`src/rtl/toy_loader_pkg.sv`:
```
// Shared types and defaults for the toy loader sequencer.
// Imported by the arbiter and the sequencer top.
package toy_loader_pkg;

    localparam int N_REQ_DEF      = 4;
    localparam int DATA_W_DEF     = 8;
    localparam int CLR_CYCLES_DEF = 2;

    typedef enum logic [1:0] {
        IDLE  = 2'd0,
        SETUP = 2'd1,
        LOAD  = 2'd2,
        CLEAR = 2'd3
    } state_e;

    function automatic int idx_w(input int n);
        return (n > 1) ? $clog2(n) : 1;
    endfunction

endpackage

```
`src/rtl/toy_loader_rr_arbiter.sv`:
```
// Combinational round-robin arbiter.
// Search starts at ptr_i and wraps; the first set request wins.
module rr_arbiter
    import toy_loader_pkg::*;
#(
    parameter  int N  = N_REQ_DEF,
    localparam int IW = idx_w(N)
) (
    input  logic [N-1:0]  req_i,
    input  logic [IW-1:0] ptr_i,
    output logic [N-1:0]  gnt_o,
    output logic [IW-1:0] idx_o
);

    logic found;

    always_comb begin
        gnt_o = '0;
        idx_o = '0;
        found = 1'b0;
        for (int k = 0; k < N; k++) begin
            if (!found && req_i[(int'(ptr_i) + k) % N]) begin
                found = 1'b1;
                gnt_o[(int'(ptr_i) + k) % N] = 1'b1;
                idx_o = IW'((int'(ptr_i) + k) % N);
            end
        end
    end

endmodule

```
`src/rtl/toy_loader_sequencer.sv`:
```
// Shares one toy loader between N_REQ requesters.
// IDLE arbitrates, SETUP presents data, LOAD strobes, CLEAR resets.
module toy_loader_sequencer
    import toy_loader_pkg::*;
#(
    parameter  int N_REQ      = N_REQ_DEF,
    parameter  int DATA_W     = DATA_W_DEF,
    parameter  int CLR_CYCLES = CLR_CYCLES_DEF,
    localparam int IW         = idx_w(N_REQ)
) (
    input  logic                      clk,
    input  logic                      reset,
    input  logic [N_REQ-1:0]          req_valid,
    input  logic [N_REQ*DATA_W-1:0]   req_data,
    output logic [N_REQ-1:0]          req_ready,
    input  logic                      clear_req,
    output logic                      clear_done,
    output logic [DATA_W-1:0]         ld_data,
    output logic                      ld_load_enable,
    output logic                      ld_reset,
    output logic                      busy,
    output logic [IW-1:0]             grant_id,
    output logic [15:0]               load_count
);

    localparam int CW = idx_w(CLR_CYCLES);

    state_e              state_q, state_d;
    logic [IW-1:0]       ptr_q, ptr_d;
    logic [IW-1:0]       gid_q, gid_d;
    logic [DATA_W-1:0]   data_q, data_d;
    logic                en_q, en_d;
    logic                lrst_q, lrst_d;
    logic [N_REQ-1:0]    rdy_q, rdy_d;
    logic                done_q, done_d;
    logic                busy_q, busy_d;
    logic [15:0]         cnt_q, cnt_d;
    logic [CW-1:0]       clr_q, clr_d;

    logic [N_REQ-1:0]    arb_gnt;
    logic [IW-1:0]       arb_idx;

    rr_arbiter #(.N(N_REQ)) u_arb (
        .req_i (req_valid),
        .ptr_i (ptr_q),
        .gnt_o (arb_gnt),
        .idx_o (arb_idx)
    );

    always_comb begin
        state_d = state_q;
        ptr_d   = ptr_q;
        gid_d   = gid_q;
        data_d  = data_q;
        en_d    = 1'b0;
        lrst_d  = 1'b0;
        rdy_d   = '0;
        done_d  = 1'b0;
        cnt_d   = cnt_q;
        clr_d   = clr_q;
        unique case (state_q)
            IDLE: begin
                if (clear_req) begin
                    state_d = CLEAR;
                    lrst_d  = 1'b1;
                    cnt_d   = '0;
                    clr_d   = '0;
                end else if (|req_valid) begin
                    state_d = SETUP;
                    rdy_d   = arb_gnt;
                    gid_d   = arb_idx;
                    data_d  = req_data[int'(arb_idx)*DATA_W +: DATA_W];
                    ptr_d   = (arb_idx == IW'(N_REQ - 1)) ? '0
                            : arb_idx + IW'(1);
                end
            end
            SETUP: begin
                state_d = LOAD;
                en_d    = 1'b1;
            end
            LOAD: begin
                state_d = IDLE;
                cnt_d   = cnt_q + 16'd1;
            end
            CLEAR: begin
                if (clr_q == CW'(CLR_CYCLES - 1)) begin
                    state_d = IDLE;
                    done_d  = 1'b1;
                end else begin
                    lrst_d = 1'b1;
                    clr_d  = clr_q + CW'(1);
                end
            end
            default: state_d = IDLE;
        endcase
        busy_d = (state_d != IDLE);
    end

    always_ff @(posedge clk or negedge reset) begin
        if (!reset) begin
            state_q <= IDLE;
            ptr_q   <= '0;
            gid_q   <= '0;
            data_q  <= '0;
            en_q    <= 1'b0;
            lrst_q  <= 1'b0;
            rdy_q   <= '0;
            done_q  <= 1'b0;
            busy_q  <= 1'b0;
            cnt_q   <= '0;
            clr_q   <= '0;
        end else begin
            state_q <= state_d;
            ptr_q   <= ptr_d;
            gid_q   <= gid_d;
            data_q  <= data_d;
            en_q    <= en_d;
            lrst_q  <= lrst_d;
            rdy_q   <= rdy_d;
            done_q  <= done_d;
            busy_q  <= busy_d;
            cnt_q   <= cnt_d;
            clr_q   <= clr_d;
        end
    end

    assign req_ready      = rdy_q;
    assign clear_done     = done_q;
    assign ld_data        = data_q;
    assign ld_load_enable = en_q;
    assign ld_reset       = lrst_q;
    assign busy           = busy_q;
    assign grant_id       = gid_q;
    assign load_count     = cnt_q;

endmodule

```
`config.mk`:
```
export PLATFORM = asap7
export DESIGN_NAME = toy_loader_sequencer
export DESIGN_NICKNAME = d
export VERILOG_FILES = /design/src/rtl/toy_loader_pkg.sv /design/src/rtl/toy_loader_rr_arbiter.sv /design/src/rtl/toy_loader_sequencer.sv
export SDC_FILE = /design/constraint.sdc
export NUM_CORES = 1
export LEC_CHECK = 0
export BUFFER_PORTS_ARGS = -buffer_cell BUFx2_ASAP7_75t_R
export CAP_MARGIN = 20
export CORE_ASPECT_RATIO = 0.6
export CORE_MARGIN = 1
export CORE_UTILIZATION = 40
export CORNER = BC
export DETAILED_ROUTE_END_ITERATION = 8
export PLACE_DENSITY = 0.63
export SLEW_MARGIN = 15
export SYNTH_ARGS = -nofsm -noshare
export SYNTH_HDL_FRONTEND = slang
export SYNTH_HIERARCHICAL = 1
export SYNTH_MINIMUM_KEEP_SIZE = 0
export SYNTH_SLANG_ARGS = --single-unit
```
`constraint.sdc`:
```
# times in ps, capacitances in fF
create_clock -name clk -period 240 [get_ports clk]
set_input_delay 12 -clock clk [delete_from_list [all_inputs] [get_ports clk]]
set_output_delay 12 -clock clk [all_outputs]
set_load 2 [all_outputs]
```
==> impl_metrics.env, run 1 <==
export IMPL_status="complete, no violations"
export IMPL_synthesis_instances=277
export IMPL_r2r_slack_ps=17
export IMPL_areaGrowthSynthToFinish_pct=25.5
export IMPL_antenna_left=0
export IMPL_power_share_combinational_pct=57.2
export IMPL_io_buffers=72
export IMPL_clkLatencyLatePin_ps=42
export IMPL_vias_per_cell=6.42
export IMPL_synthFlopType="DFFASRHQNx1"
export IMPL_grt_max_degree=40
export IMPL_cts_root_buf="BUFx4"
export IMPL_p_int_mw=0.700
export IMPL_synth_comb_area_leader="compound AO/OA/AOI/OAI gates"
export IMPL_post_cts_resized=0
export IMPL_arrival_ps=252
export IMPL_synth_async_reset_ratio_pct=100
export IMPL_ys_seq_elements=39
export IMPL_final_common_cell="BUFx2"
export IMPL_start_util_pct=41.8
export IMPL_num_vias=2863
export IMPL_synth_xor_area_share_pct=0.904
export IMPL_peakVddDrop_uv=5470
export IMPL_synth_distinct_cells=29
export IMPL_clock_sinks=39
export IMPL_clockBufferDepth=2
export IMPL_fp_dieW_um=14.2
export IMPL_htree_levels=2
export IMPL_drive_gt1_share_pct=38.8
export IMPL_synthAdderAreaFrac_pct=0
export IMPL_power_frac_seq_pct=30.7
export IMPL_power_density_nw_per_um2=26800
export IMPL_required_ps=269
export IMPL_setup_violations=0
export IMPL_hold_path_class="input pin to async pin"
export IMPL_p_leak_nw=21.4
export IMPL_cts_hold_buffers=2
export IMPL_rsz0062_at_grt="false"
export IMPL_synth_simple_area_share_pct=17.6
export IMPL_min_period_over_period_pct=92.7
export IMPL_min_period_ps=223
export IMPL_drv_cap=0
export IMPL_dp_hpwl_um=573
export IMPL_avgSynthCellArea_um2=0.128
export IMPL_swShare_pct=41.4
export IMPL_start_kind="register"
export IMPL_grt_pass1_vias=2735
export IMPL_fill_cells=538
export IMPL_cts_inserted_buffers=5
export IMPL_core_um2=84.9
export IMPL_worstMarginPinSlew_ps=125
export IMPL_clkPwrFrac_pct=12.2
export IMPL_cts_tree="done"
export IMPL_place_gp_congestion=0.551
export IMPL_die_h_um=9.29
export IMPL_synth_compound_area_share_pct=27.3
export IMPL_dieArea_um2=132
export IMPL_fin_tns_setup_ps=0
export IMPL_finClkSkew_ps=2.09
export IMPL_worstPathMaxFanout=22
export IMPL_wl_um=737
export IMPL_final_max_slew_viol_count=0
export IMPL_drc=0
export IMPL_routedWlPerCell_um=1.65
export IMPL_fmax_ghz=4.49
export IMPL_grt_overflow=0
export IMPL_hold_viol_final=0
export IMPL_yosys_warnings=33
export IMPL_ios=73
export IMPL_syn_area_um2=35.5
export IMPL_grt_usage_pct=7.11
export IMPL_num_rows=26
export IMPL_final_cell_mix="75 x BUFx2, 65 x INVx1, 39 x DFFASRHQNx1, 39 x TIEHIx1, 26 x OA211x2"
export IMPL_drt_iter0_markers=151
export IMPL_grt_first_pass_wirelength_mm=1.21
export IMPL_end_kind="register"
export IMPL_final_nets=432
export IMPL_synth_seq_area_share_pct=41.7
export IMPL_path_clk_slew_ps=18
export IMPL_post_cts_setup_buffer_count=0
export IMPL_criticalPathCategory="register to register"
export IMPL_relSlewSlack_pct=61.0
export IMPL_drtPass1Iterations=2
export IMPL_diodes=0
export IMPL_holdWs_ps=2.12
export IMPL_p_sw_mw=0.495
kinds of logic after synthesis:
logic type / Yosys count
xor+xnor: 2
simple gates: 67
buf+inv: 82
compound gates: 86
flops: 39
other cells: 1
per-layer routing:
metal  GRT usage, %  routed length (µm)  up-vias
M7                0                   0        -
M6                0                   0        0
M5             3.47                  54        0
M1                -                   -     1107
M2             17.5                 306     1529
M3             11.7                 306      167
M4             2.72                  70       60
stage by stage:
step | std cells | util (%) | setup slack [ps] | total power, mW | cell area (µm²)
floorplan | 315 | - | 22.2 | 0.922 | 37.1
global placement | 436 | 51.4 | 22.6 | 1.05 | 43.6
detailed placement | 436 | 51.4 | 21.3 | 1.06 | 43.6
CTS | 446 | 52.4 | 19.1 | 1.20 | 44.5
global route | 446 | 52.4 | 8.24 | 1.24 | 44.5
finish | 446 | 52.4 | 17.5 | 1.19 | 44.5
layout make-up:
class                      instances  area (µm²)  area share (%)
inverter                          67        3.05            6.85
timing repair buffer              86        6.50            14.6
sequential                        39        14.8            33.2
clock inverter                     2       0.146           0.328
multi-input combinational        155        16.2            36.5
clock buffer                       6       0.583            1.31
tap                               52        1.52            3.41
tie                               39        1.71            3.83
cell usage after synthesis (7+ instances only):
cell type,instances,area (µm²)
OR4x1,7,0.714
DFFASRHQNx1,39,14.8
AO21x1,15,1.31
INVx1,65,2.84
OR3x1,8,0.700
BUFx2,10,0.729
OA21x2,15,1.53
OA211x2,26,3.03
AND2x2,8,0.700
NAND2x1,22,1.92
OAI21x1,14,1.63
sequential cells by signal (all words and copies together), names as in the netlist:
register,count
busy,1
clear_done,1
clr_q,1
grant_id,2
ld_data,8
ld_load_enable,1
ld_reset,1
load_count,16
ptr_q,2
req_ready,4
state_q,2
worst paths after layout:
check / start / endpoint / cells past startpoint
max reg2reg: ptr_q[1] / ld_data[1] / 9
max in group asynchronous: reset / ld_data[0] / 2
min in group clk: clear_req / state_q[1] / 4
min reg2reg: grant_id[0] / grant_id[0] / 1
min: reset / load_count[5] / 2
max: ptr_q[1] / ld_data[1] / 9
worst max-delay path: stages, from the launching register on:
cell	delay [ps]
DFFASRHQNx1	40
INVx1	23
AO21x1	23
AO21x1	16
AOI22x1	12
BUFx3	29
NAND2x1	8
OA211x2	27
OAI21x1	9
OA21x2	16
power groups by stage:
stage                     clock (mW)  sequential (mW)  combinational (mW)
final                          0.145            0.366               0.683
after global routing           0.156            0.371               0.717
after floorplan                    0            0.364               0.558
after detailed placement           0            0.373               0.685
after global placement             0            0.372               0.680
after CTS                      0.148            0.367               0.687
Power figures use the tool's default switching activity.
==> inputs of run 2 (changes only) <==
--- a/config.mk
+++ b/config.mk
@@ -13,6 +13,7 @@
 export CORNER = BC
 export DETAILED_ROUTE_END_ITERATION = 8
 export PLACE_DENSITY = 0.63
+export SETUP_SLACK_MARGIN = 30.0
 export SLEW_MARGIN = 15
 export SYNTH_ARGS = -nofsm -noshare
 export SYNTH_HDL_FRONTEND = slang
==> impl_metrics.env, run 2 (same netlist as run 1, synthesis figures left out) <==
export IMPL_status="complete, no violations"
export IMPL_worstMarginPinSlew_ps=129
export IMPL_placed_cell_area_um2=43.8
export IMPL_path_clk_slew_ps=19
export IMPL_final_common_cell="BUFx2"
export IMPL_p_int_mw=0.761
export IMPL_rr_endpoint="ld_data[6]"
export IMPL_clock_sinks=39
export IMPL_clkLatencyLatePin_ps=43
export IMPL_dieArea_um2=132
export IMPL_grt_first_pass_wirelength_mm=1.23
export IMPL_power_share_combinational_pct=57.7
export IMPL_start_util_pct=41.8
export IMPL_wl_um=750
export IMPL_fp_dieW_um=14.2
export IMPL_fmax_ghz=4.74
export IMPL_drive_gt1_share_pct=41.4
export IMPL_dr_wl_m4_um=65
export IMPL_min_period_over_period_pct=88.0
export IMPL_clockBufferDepth=2
export IMPL_dp_hpwl_um=573
export IMPL_cts_root_buf="BUFx4"
export IMPL_grt_usage_pct=7.29
export IMPL_r2r_slack_ps=29
export IMPL_final_max_slew_viol_count=0
export IMPL_final_cell_mix="76 x BUFx2, 63 x INVx1, 39 x DFFASRHQNx1, 39 x TIEHIx1, 26 x OA211x2"
export IMPL_diodes=0
export IMPL_io_buffers=72
export IMPL_relSlewSlack_pct=59.6
export IMPL_htree_levels=2
export IMPL_wl_m2_um=309
export IMPL_setup_violations=0
export IMPL_drt_iter0_markers=80
export IMPL_wl_m3_um=313
export IMPL_swShare_pct=40.3
export IMPL_areaGrowthSynthToFinish_pct=29.5
export IMPL_ios=73
export IMPL_vias_per_cell=6.44
export IMPL_end_kind="register"
export IMPL_postLayoutCellArea_um2=45.9
export IMPL_routedWlPerCell_um=1.64
export IMPL_worstPathMaxFanout=10
export IMPL_arrival_ps=241
export IMPL_num_rows=26
export IMPL_criticalPathCategory="register to register"
export IMPL_antenna_left=0
export IMPL_min_period_ps=211
export IMPL_drc=0
export IMPL_largest_reg_flops=16
export IMPL_place_gp_congestion=0.545
export IMPL_cts_tree="done"
export IMPL_power_density_nw_per_um2=27700
export IMPL_cts_inserted_buffers=5
export IMPL_clkPwrFrac_pct=13.7
export IMPL_p_sw_mw=0.514
export IMPL_power_frac_seq_pct=28.6
export IMPL_hold_path_class="input pin to async pin"
export IMPL_rsz0062_at_grt="true"
export IMPL_reg2reg_from="ptr_q[1]"
export IMPL_grt_max_degree=40
export IMPL_hold_viol_final=0
export IMPL_power_total_mw=1.27
export IMPL_p_leak_nw=22.9
export IMPL_core_um2=84.9
export IMPL_num_vias=2948
export IMPL_fin_tns_setup_ps=0
export IMPL_drv_cap=0
export IMPL_r2r_cells=9
export IMPL_peakVddDrop_uv=7470
export IMPL_final_nets=444
export IMPL_finClkSkew_ps=2.79
export IMPL_grt_overflow=0
export IMPL_required_ps=270
export IMPL_die_h_um=9.29
export IMPL_drtPass1Iterations=3
export IMPL_start_kind="register"
export IMPL_grt_pass1_vias=2762
export IMPL_fill_cells=491
[run 2: cell types whose count changed in the layout (fill, tap and decap cells not counted)]
| cell | delta |
|---|---|
| BUFx3 | +7 |
| BUFx6f | +3 |
| INVx5 | +1 |
| INVx3 | -1 |
| OR5x1 | -1 |
| INVx1 | -2 |
| BUFx2 | +1 |
| INVx2 | +2 |
| BUFx12 | +1 |
| OR5x2 | +1 |
[run 2: per-stage QoR]
step	std cells	setup slack, ps	hold WS (ps)	util [%]
finish	458	28.9	0.0219	54.1
global route	458	22.5	1.67	54.1
CTS	454	30.0	2.05	53.7
detailed placement	436	21.1	35.9	51.5
global placement	436	23.2	35.5	51.5
floorplan	315	29.3	-4.90	-
[run 2: layout make-up]
type | count | area (µm²) | share of cell area, %
Sequential cell | 39 | 14.8 | 32.2
Timing Repair Buffer | 98 | 7.70 | 16.8
Clock inverter | 2 | 0.175 | 0.381
Multi-Input combinational cell | 155 | 16.2 | 35.4
Tie cell | 39 | 1.71 | 3.71
Tap cell | 52 | 1.52 | 3.30
Clock buffer | 6 | 0.744 | 1.62
Inverter | 67 | 3.08 | 6.70
[run 2: what timing repair did]
action / CTS / global route
resized for setup: 2 / 1
setup buffers: 5 / 4
hold buffers: 3 / 0
setup endpoints to repair: 8 / 10
cloned: 2 / 0
hold endpoints to repair: 45 / 0
pin swaps: 1 / 4
[run 2: power groups by stage]
stage               sequential, mW  clock [mW]  combinational [mW]
floorplan                    0.365           0               0.567
finish                       0.364       0.175               0.736
detailed placement           0.370           0               0.697
CTS                          0.365       0.177               0.731
global placement             0.369           0               0.693
global route                 0.369       0.186               0.772
[run 2: per-layer routing]
metal  track usage [%]  part of all wire (%)
M5                4.08                   8.3
M2                17.5                    41
M3                11.9                    42
M7                   0                     0
M6                   0                     0
M4                2.87                   8.7
[run 2: worst max path at each step]
stage / end / cells after the start / start
CTS: ld_data[0] / 9 / ptr_q[1]
detailed placement: ld_data[4] / 9 / ptr_q[1]
global placement: ld_data[3] / 9 / ptr_q[1]
finish: ld_data[6] / 9 / ptr_q[1]
global route: ld_data[0] / 9 / ptr_q[1]
floorplan: ptr_q[1] / 9 / ptr_q[1]
[run 2: critical path, stage by stage, from the launching register on]
cell         delay (ps)
DFFASRHQNx1          44
INVx2                17
INVx8                 8
AO221x1              24
AOI22x1              21
BUFx6f               22
NAND2x1               7
OA211x2              27
OAI21x1               9
OA21x2               16
==> inputs of run 3 (changes only) <==
--- a/config.mk
+++ b/config.mk
@@ -5,6 +5,7 @@
 export SDC_FILE = /design/constraint.sdc
 export NUM_CORES = 1
 export LEC_CHECK = 0
+export ABC_AREA = 1
 export BUFFER_PORTS_ARGS = -buffer_cell BUFx2_ASAP7_75t_R
 export CAP_MARGIN = 20
 export CORE_ASPECT_RATIO = 0.6
@@ -12,7 +13,7 @@
 export CORE_UTILIZATION = 40
 export CORNER = BC
 export DETAILED_ROUTE_END_ITERATION = 8
-export PLACE_DENSITY = 0.63
+export PLACE_DENSITY = 0.62
 export SETUP_SLACK_MARGIN = 30.0
 export SLEW_MARGIN = 15
 export SYNTH_ARGS = -nofsm -noshare
==> impl_metrics.env, run 3 <==
export IMPL_power_total_mw=2.25
export IMPL_synthesis_instances=357
export IMPL_hold_viol_final=2
export IMPL_violations="hold timing, setup timing"
export IMPL_setup_violations=10
export IMPL_final_common_cell="BUFx2"
export IMPL_worstPathMaxFanout=6
export IMPL_drc=0
export IMPL_core_um2=111
export IMPL_reg2reg_from="ptr_q[0]"
export IMPL_synth_top_area_share_pct=32.5
export IMPL_htree_levels=2
export IMPL_relSlewSlack_pct=52.2
export IMPL_required_ps=268
export IMPL_status="finished, violations left"
export IMPL_clockBufferDepth=2
export IMPL_dieArea_um2=162
export IMPL_areaGrowthSynthToFinish_pct=33.2
export IMPL_start_util_pct=40.9
export IMPL_hold_path_class="input pin to async pin"
export IMPL_num_vias=3587
export IMPL_max_stage_delay_ps=49
export IMPL_yosysMostFrequentCell="NOR2x1"
export IMPL_clkLatencyLatePin_ps=42
export IMPL_cts_inserted_buffers=5
export IMPL_synth_seq_area_share_pct=32.5
export IMPL_antenna_left=0
export IMPL_grt_max_degree=40
export IMPL_diodes=0
export IMPL_largest_reg_flops=16
export IMPL_cts_root_buf="BUFx4"
export IMPL_routedWlPerCell_um=1.70
export IMPL_final_cell_mix="107 x BUFx2, 55 x NOR2x1, 51 x INVx1, 47 x NAND2x1, 44 x OAI21x1"
export IMPL_final_nets=575
export IMPL_p_leak_nw=31.5
export IMPL_io_buffers=72
export IMPL_fmax_ghz=3.86
export IMPL_critical_path_cell_chain="INVx3 > BUFx4f > NAND2x1 > NAND2x1 > NAND2x1 > AOI21x1 > AND2x4 > NOR2x2 > NOR2x2 > BUFx4f > OAI21x1 > OA22x2 > OAI21x1"
export IMPL_drv_cap=0
export IMPL_grt_overflow=0
export IMPL_fin_ws_ps=-19.2
export IMPL_rsz0062_at_grt="true"
export IMPL_crit_top_cell="NAND2x1"
export IMPL_wl_m3_um=430
export IMPL_r2r_cells=13
export IMPL_criticalPathCategory="register to register"
export IMPL_holdWs_ps=-1.00
export IMPL_ios=73
export IMPL_peakVddDrop_uv=10400
export IMPL_synth_area_leaders="DFFASRHQNx1 33%, OAI21x1 11%, NOR2x1 11%"
export IMPL_cts_tree="done"
export IMPL_power_density_nw_per_um2=37200
export IMPL_clock_sinks=39
export IMPL_start_kind="register"
export IMPL_grt_first_pass_wirelength_mm=1.59
export IMPL_synth_common_cells="56 x NOR2x1, 54 x INVx1, 52 x NAND2x1, 44 x OAI21x1, 39 x DFFASRHQNx1"
export IMPL_end_kind="register"
export IMPL_dp_hpwl_um=767
export IMPL_final_max_slew_viol_count=0
export IMPL_num_rows=30
export IMPL_arrival_ps=288
export IMPL_grt_pass1_vias=3354
export IMPL_fill_cells=605
export IMPL_syn_area_um2=45.5
export IMPL_drtPass1Iterations=3
export IMPL_synth_distinct_cells=37
export IMPL_dr_wl_m4_um=87
export IMPL_r2r_slack_ps=-19
export IMPL_min_period_ps=259
export IMPL_ys_seq_elements=39
export IMPL_vias_per_cell=6.01
export IMPL_fp_dieW_um=15.8
export IMPL_die_h_um=10.3
export IMPL_worstMarginPinSlew_ps=153
export IMPL_min_period_over_period_pct=108
export IMPL_wl_mm=1.02
export IMPL_yosys_warnings=33
export IMPL_place_gp_congestion=0.582
export IMPL_drt_iter0_markers=101
export IMPL_rr_endpoint="ld_data[6]"
export IMPL_finClkSkew_ps=1.84
export IMPL_synthFlopType="DFFASRHQNx1"
export IMPL_cp_slowest_cell="DFFASRHQNx1"
export IMPL_critical_path_top_delay_family="simple AND/OR/NAND/NOR gates"
export IMPL_synth_async_reset_ratio_pct=100
export IMPL_synth_top_cell_by_area="DFFASRHQNx1"
export IMPL_drive_gt1_share_pct=39.3
export IMPL_avgSynthCellArea_um2=0.127
export IMPL_path_buf_inv=3
export IMPL_path_clk_slew_ps=17
export IMPL_wl_m2_um=456
export IMPL_grt_usage_pct=7.82
run 3: changes by cell type in the layout (fill, tap and decap cells not counted), moves of 13 or more:
cell	previous run	this run
BUFx2	76	107
BUFx3	18	31
NAND2x1	22	47
NAND3x1	0	16
NOR2x1	6	55
OA211x2	26	0
OA21x2	15	2
OAI21x1	14	44
run 3: logic make-up after synthesis:
| kind of cell | Yosys count | share of synthesized area [%] |
|---|---|---|
| xor gates and xnor gates | 4 | 1.41 |
| other | 1 | 0.0962 |
| AOI/OAI and AO/OA | 78 | 20.2 |
| DFF | 39 | 32.5 |
| and+or+nand+nor | 160 | 35.7 |
| buffers and inverters | 75 | 10.0 |
run 3: final cells by class:
cell class              count  area [µm²]  share of cell area, %
repair inverters            2       0.160                  0.265
multi-input cells         242        26.4                   43.6
clock buffers               8       0.933                   1.54
repair buffers            147        11.8                   19.5
flip-flops and latches     39        14.8                   24.4
inverters                  60        2.99                   4.94
tie cells                  39        1.71                   2.82
well taps                  60        1.75                   2.89
run 3: worst max path at each step:
stage,depth (start not counted),slack [ps],endpoint,from
floorplan,16,-36,ld_data[1],ptr_q[0]
global placement,12,-15,ld_data[5],ptr_q[0]
detailed placement,13,-19,ld_data[7],ptr_q[0]
CTS,12,-16,ld_data[0],ptr_q[0]
global route,13,-27,ld_data[2],ptr_q[0]
finish,13,-19,ld_data[6],ptr_q[0]
run 3: through the flow:
| stage | instance area (µm²) | utilization (%) | setup TNS [ps] | cells | worst slack, ps |
|---|---|---|---|---|---|
| 3_3_place_gp | 55.8 | 50.3 | -128 | 546 | -14.9 |
| 3_5_place_dp | 55.8 | 50.3 | -157 | 546 | -18.7 |
| 6_report | 60.6 | 54.5 | -171 | 597 | -19.2 |
| 4_1_cts | 59.6 | 53.7 | -130 | 590 | -16.0 |
| 2_1_floorplan | 47.7 | - | -335 | 395 | -36.2 |
| 5_1_grt | 60.6 | 54.5 | -246 | 597 | -26.6 |
run 3: routing by layer:
layer | GRT usage (%) | vias up | part of all wire (%)
M1 | - | 1438 | -
M2 | 19.8 | 1925 | 45
M3 | 13.6 | 178 | 42
M4 | 2.78 | 46 | 8.6
M5 | 2.13 | 0 | 3.9
M6 | 0 | 0 | 0
M7 | 0 | - | 0
run 3: report_power, final:
| group | internal [mW] | switching, mW | total, mW |
|---|---|---|---|
| Sequential | 0.313 | 0.0652 | 0.379 |
| Combinational | 0.745 | 0.953 | 1.70 |
| Clock | 0.0926 | 0.0835 | 0.176 |
run 3: repair_timing:
action / CTS / global route
hold buffers: 34 / 0
setup buffers: 1 / 5
endpoints found under the hold margin: 48 / 0
gates cloned: 1 / 2
endpoints found under the setup margin: 16 / 16
pin swaps: 1 / 6
resized for setup: 6 / 13
